**src/rtl/addsub_sched_pkg.sv**
```systemverilog
// Shared constants and helpers for the add/sub round-robin scheduler.
// NREQ requesters, op encodings, and datapath width derivation.
package addsub_sched_pkg;

    localparam int NREQ = 2;

    localparam logic OP_ADD = 1'b0;
    localparam logic OP_SUB = 1'b1;

    // Datapath width: operand size plus two guard bits.
    function automatic int width(input int n);
        return n + 2;
    endfunction

endpackage

```
**src/rtl/addsub_core.sv**
```systemverilog
// Combinational signed W-bit adder/subtractor (wraps, no saturation).
// Ports: i_a, i_b operands; i_sel 0=add 1=sub; o_sum result; o_ovf (ADDSUB_OVF_EN).
module addsub_core
    import addsub_sched_pkg::*;
#(
    parameter int W = 6
) (
    input  logic [W-1:0] i_a,
    input  logic [W-1:0] i_b,
    input  logic         i_sel,
`ifdef ADDSUB_OVF_EN
    output logic         o_ovf,
`endif
    output logic [W-1:0] o_sum
);

    always_comb begin
        if (i_sel == OP_SUB) o_sum = i_a - i_b;
        else                 o_sum = i_a + i_b;
    end

`ifdef ADDSUB_OVF_EN
    logic w_sign_cond;

    // Add overflows on equal operand signs, sub on differing ones;
    // in both cases the result sign must disagree with a.
    always_comb begin
        if (i_sel == OP_SUB) w_sign_cond = i_a[W-1] ^ i_b[W-1];
        else                 w_sign_cond = ~(i_a[W-1] ^ i_b[W-1]);
        o_ovf = w_sign_cond & (o_sum[W-1] ^ i_a[W-1]);
    end
`endif

endmodule

```
**src/rtl/addsub_rr_scheduler.sv**
```systemverilog
// Round-robin share of one signed add/sub unit between two requesters,
// with a single registered result stage and valid/ready on every side.
// Ports: clk, rst_n (sync, active-low); req_valid/req_ready/req_a/req_b/
// req_sel per requester (W-bit lanes packed i*W); res_valid/res_ready,
// res_sum, res_id; res_ovf only when macro ADDSUB_OVF_EN is defined.
module addsub_rr_scheduler
    import addsub_sched_pkg::*;
#(
    parameter  int N = 4,
    localparam int W = width(N)
) (
    input  logic              clk,
    input  logic              rst_n,
    input  logic [NREQ-1:0]   req_valid,
    output logic [NREQ-1:0]   req_ready,
    input  logic [NREQ*W-1:0] req_a,
    input  logic [NREQ*W-1:0] req_b,
    input  logic [NREQ-1:0]   req_sel,
    output logic              res_valid,
    input  logic              res_ready,
    output logic [W-1:0]      res_sum,
`ifdef ADDSUB_OVF_EN
    output logic              res_ovf,
`endif
    output logic              res_id
);

    logic            r_ptr;
    logic            r_valid;
    logic            r_id;
    logic [W-1:0]    r_sum;

    logic [NREQ-1:0] w_grant;
    logic            w_can;
    logic            w_fire;
    logic            w_idx;
    logic [W-1:0]    w_a;
    logic [W-1:0]    w_b;
    logic            w_sel;
    logic [W-1:0]    w_sum;

    // Slot is free if empty or being drained this cycle.
    assign w_can = ~r_valid | res_ready;

    always_comb begin
        w_grant = '0;
        case (req_valid)
            2'b01:   w_grant = 2'b01;
            2'b10:   w_grant = 2'b10;
            2'b11:   w_grant = r_ptr ? 2'b10 : 2'b01;
            default: w_grant = 2'b00;
        endcase
    end

    assign req_ready = w_grant & {NREQ{w_can & rst_n}};
    assign w_fire    = |(req_valid & req_ready);
    assign w_idx     = w_grant[1];

    assign w_a   = w_idx ? req_a[2*W-1:W] : req_a[W-1:0];
    assign w_b   = w_idx ? req_b[2*W-1:W] : req_b[W-1:0];
    assign w_sel = w_idx ? req_sel[1]     : req_sel[0];

`ifdef ADDSUB_OVF_EN
    logic w_ovf;
    logic r_ovf;

    addsub_core #(.W(W)) u_core (
        .i_a   (w_a),
        .i_b   (w_b),
        .i_sel (w_sel),
        .o_ovf (w_ovf),
        .o_sum (w_sum)
    );

    always_ff @(posedge clk) begin
        if (!rst_n)      r_ovf <= 1'b0;
        else if (w_fire) r_ovf <= w_ovf;
    end

    assign res_ovf = r_ovf;
`else
    addsub_core #(.W(W)) u_core (
        .i_a   (w_a),
        .i_b   (w_b),
        .i_sel (w_sel),
        .o_sum (w_sum)
    );
`endif

    always_ff @(posedge clk) begin
        if (!rst_n) begin
            r_ptr   <= 1'b0;
            r_valid <= 1'b0;
            r_id    <= 1'b0;
            r_sum   <= '0;
        end else if (w_fire) begin
            r_valid <= 1'b1;
            r_id    <= w_idx;
            r_sum   <= w_sum;
            r_ptr   <= ~w_idx;
        end else if (res_ready) begin
            r_valid <= 1'b0;
        end
    end

    assign res_valid = r_valid;
    assign res_sum   = r_sum;
    assign res_id    = r_id;

endmodule
```
**config.mk**
```make
export PLATFORM = ihp-sg13g2
export DESIGN_NAME = addsub_rr_scheduler
export DESIGN_NICKNAME = d
export VERILOG_FILES = /design/src/rtl/addsub_sched_pkg.sv /design/src/rtl/addsub_core.sv /design/src/rtl/addsub_rr_scheduler.sv
export SDC_FILE = /design/constraint.sdc
export NUM_CORES = 1
export LEC_CHECK = 0
export BUFFER_PORTS_ARGS = -buffer_cell sg13g2_buf_2
export CORE_AREA = 20 20 83 86
export CTS_CLUSTER_SIZE = 5
export DETAILED_ROUTE_END_ITERATION = 8
export DIE_AREA = 0 0 103 106
export PLACE_DENSITY = 0.69
export SLEW_MARGIN = 20
export SYNTH_ARGS = -nofsm -noshare
export SYNTH_HDL_FRONTEND = slang
export SYNTH_HIERARCHICAL = 1
export SYNTH_SLANG_ARGS = --single-unit
```
**constraint.sdc**
```tcl
create_clock -name clk -period 2.6 [get_ports clk]
set_input_delay 0.39 -clock clk [delete_from_list [all_inputs] [get_ports clk]]
set_output_delay 0.39 -clock clk [all_outputs]
set_load 0.05 [all_outputs]
```
==> impl_metrics.env <==
export IMPL_outcome="finished clean"
export IMPL_placedInstanceArea_mm2=0.00199
export IMPL_drt_wirelength_per_cell_um=21.8
export IMPL_viasPerCell=5.32
export IMPL_cts_htree_levels=1
export IMPL_path_buf_inv=3
export IMPL_reg2reg_slack_ns=0.55
export IMPL_fanout_violations=0
export IMPL_max_slew_margin_rel=0.847
export IMPL_p_int_mw=0.338
export IMPL_critPathSlowestCell="mux2_1"
export IMPL_synthesis_area_mm2=0.00164
export IMPL_critical_path_at_ns=2.12
export IMPL_dieArea_mm2=0.0109
export IMPL_gpl_final_weighted_congestion=0.534
export IMPL_overflow_left_after_global_routing=0
export IMPL_yosys_top_cells_count="mux2_1 (15), xnor2_1 (11), dfrbpq_1 (9), and2_1 (7)"
export IMPL_post_place_cells=152
export IMPL_totalWireLength_um=3400
export IMPL_max_freq_ghz=0.481
export IMPL_vias=830
export IMPL_timing_rr_end="res_sum[5]"
export IMPL_tap_cells=0
export IMPL_postCtsResizedCells=0
export IMPL_ys_seq_elements=9
export IMPL_min_delay_path_depth=2
export IMPL_cts_tree="built"
export IMPL_critPathMaxFanout=8
export IMPL_timing_critical_path_cells="buf_2 > nand2b_2 > nand2_2 > buf_1 > mux2_1 > inv_1 > nor4_1 > a221oi_1 > a21oi_2 > a21oi_2 > a221oi_1 > xnor2_1 > mux2_1"
export IMPL_grt_use_total=0.0463
export IMPL_finalCritPeriodShare=0.799
export IMPL_clock_tree_root_cell="buf_2"
export IMPL_design_power_total_mw=0.493
export IMPL_fin_tns_setup_ns=0
export IMPL_cts_max_path_buffers=2
export IMPL_vdd_ir_drop_max_mv=0.497
export IMPL_synthToLayoutAreaGrowth_pct=23.3
export IMPL_cell_class_contributing_the_biggest_share_of_worst_path_delay="compound AO/OA/AOI/OAI gates"
export IMPL_remaining_drc_errors=0
export IMPL_io_pins=41
export IMPL_final_area_mm2=0.00202
export IMPL_dominant_cell_type_by_area_after_synthesis="dfrbpq_1"
export IMPL_rsz0062_at_grt="false"
export IMPL_antenna_cells=0
export IMPL_cts_clk_slew_worst_paths_ns=0.06
export IMPL_final_standard_cell_count_with_taps_included_and_fillers_excluded=156
export IMPL_drive_above_1_share=0.340
export IMPL_fraction_of_power_consumed_by_the_clock_network=0.115
export IMPL_synthesis_area_per_instance_um2=15.6
export IMPL_synth_top_cells_by_area="dfrbpq_1 (27%), mux2_1 (17%), xnor2_1 (9.7%)"
export IMPL_combinationalPowerShare=0.418
export IMPL_grt_max_degree=9
export IMPL_critical_path_reg2reg_startpoint="r_ptr"
export IMPL_synth_yosys_seq_area_share=0.269
export IMPL_power_share_switching=0.314
export IMPL_reg2reg_path_depth=12
export IMPL_flip_flop_cell_with_the_highest_count_after_synthesis="dfrbpq_1"
export IMPL_post_cts_hold_buffer_count=0
export IMPL_most_numerous_cell_in_the_yosys_netlist="mux2_1"
export IMPL_route_antenna_remaining_nets=0
export IMPL_power_density_mw_per_mm2=244
export IMPL_tritoncts_num_sinks=9
export IMPL_hold_viol_final=0
export IMPL_rows=16
export IMPL_cts_post_setup_buffers_inserted=0
export IMPL_via_count_of_the_first_global_routing_pass=895
export IMPL_place_port_buffers=40
export IMPL_synth_instances=105
export IMPL_final_fill_count=221
export IMPL_holdCritPathClass="reg -> reg"
export IMPL_worstSetupPathType="in -> reg"
export IMPL_timing_clock_skew_ns=0.00728
export IMPL_drt_pass_1_iters=4
export IMPL_die_w_um=103
export IMPL_p_leak_nw=120
export IMPL_stage_delay_of_the_slowest_cell_on_the_critical_path_ns=0.24
export IMPL_timing_hold_worst_endpoint="res_id"
export IMPL_grt_first_pass_wirelength_um=5530
export IMPL_dr_first_iter_drc_count=28
export IMPL_timing_max_cap_violations=0
export IMPL_worst_skew_pair_late_latency_ns=0.17
export IMPL_initial_cell_density_of_the_core=0.435
export IMPL_synth_top_area_share=0.269
export IMPL_final_critical_period_ns=2.08
export IMPL_antenna_violations_before_repair=0
export IMPL_design_core_area_mm2=0.00377
export IMPL_timing_critical_path_from_type="input pin"
export IMPL_switchingPower_mw=0.155
export IMPL_final_nets=188
export IMPL_cp_required_ns=2.64
export IMPL_floorplan_die_height_um=106
export IMPL_synth_yosys_warnings=4
export IMPL_hp_start="res_id"
export IMPL_area_of_all_sequential_standard_cells_um2=441
export IMPL_power_share_sequential=0.467
export IMPL_cts_made_buffers=3
export IMPL_synthDistinctLibCells=32
export IMPL_multi_input_area_mm2=0.00107
export IMPL_timing_final_max_slew_violations=0
export IMPL_setup_violations_final=0
export IMPL_critPathCaptureType="register"
export IMPL_worst_pin_slew_ns=0.384
export IMPL_post_dp_hpwl_um=2940
==> cells in the final DEF, fill, tap and decap left out, drive strengths merged <==
master  count
buf        46
mux2       19
xnor2      11
dfrbpq      9
tiehi       9
inv         7
and2        7
a21oi       7
o21ai       6
nand2       6
nor2        6
nand2b      4
nor2b       3
xor2        3
nand3       2
nor4        2
a221oi      2
and4        1
nor3        1
or2         1
or3         1
a21o        1
and3        1
a22oi       1
==> worst max-delay path by stage <==
| stage | start | slack (ns) | to | depth (start not counted) |
|---|---|---|---|---|
| floorplan | req_valid[0] | 0.75 | res_sum[5] | 12 |
| global placement | req_valid[0] | 0.48 | res_sum[5] | 13 |
| detailed placement | req_valid[0] | 0.36 | res_sum[5] | 13 |
| CTS | req_valid[0] | 0.53 | res_sum[5] | 13 |
| global route | req_valid[0] | 0.37 | res_sum[5] | 13 |
| finish | req_valid[0] | 0.52 | res_sum[5] | 13 |
==> kinds of logic after synthesis <==
logic type / Yosys count / synth area share
other: 1 / 0.00442
buffers and inverters: 10 / 0.0763
flip-flops: 9 / 0.269
AND/OR/NAND/NOR: 35 / 0.201
XOR/XNOR: 14 / 0.124
AO/OA/AOI/OAI: 17 / 0.111
multiplexers: 19 / 0.215
==> layout make-up <==
type	count	share of cell area
tie	9	0.0323
timing repair buffer	43	0.190
multi-input combinational	85	0.527
sequential	9	0.218
inverter	6	0.0161
clock buffer	3	0.0135
clock inverter	1	0.00269
==> worst min-delay path, cell delays in order, from the launching register on <==
cell and delay, ns:
dfrbpq_1 0.19, o21ai_1 0.04, a21oi_1 0.05
==> power by group through the flow <==
| stage | clock (mW) | combinational (mW) | sequential [mW] |
|---|---|---|---|
| 4_1_cts | 0.0569 | 0.209 | 0.231 |
| 5_1_grt | 0.0628 | 0.225 | 0.233 |
| 2_1_floorplan | 0 | 0.120 | 0.275 |
| 3_5_place_dp | 0 | 0.208 | 0.233 |
| 6_report | 0.0566 | 0.206 | 0.230 |
| 3_3_place_gp | 0 | 0.205 | 0.233 |
==> sequential cells by signal, indices dropped and copies added, names as in the netlist <==
name / count
res_id: 1
res_sum: 6
r_ptr: 1
res_valid: 1
==> per-layer routing <==
layer   GRT usage  vias up  routed length, um
Metal1          -      458                  -
Metal2      0.131      359               1960
Metal3     0.0648       13               1380
Metal4          0        0                 53
Metal5          0        -                  0
==> through the flow <==
stage	hold WS, ns	util	setup WS [ns]
after global placement	0.296	0.527	0.476
final	0.314	0.536	0.522
after global routing	0.339	0.536	0.371
after floorplan	0.274	-	0.748
after CTS	0.319	0.536	0.526
after detailed placement	0.302	0.527	0.365
Note: power is estimated with default switching activity, not from simulation.
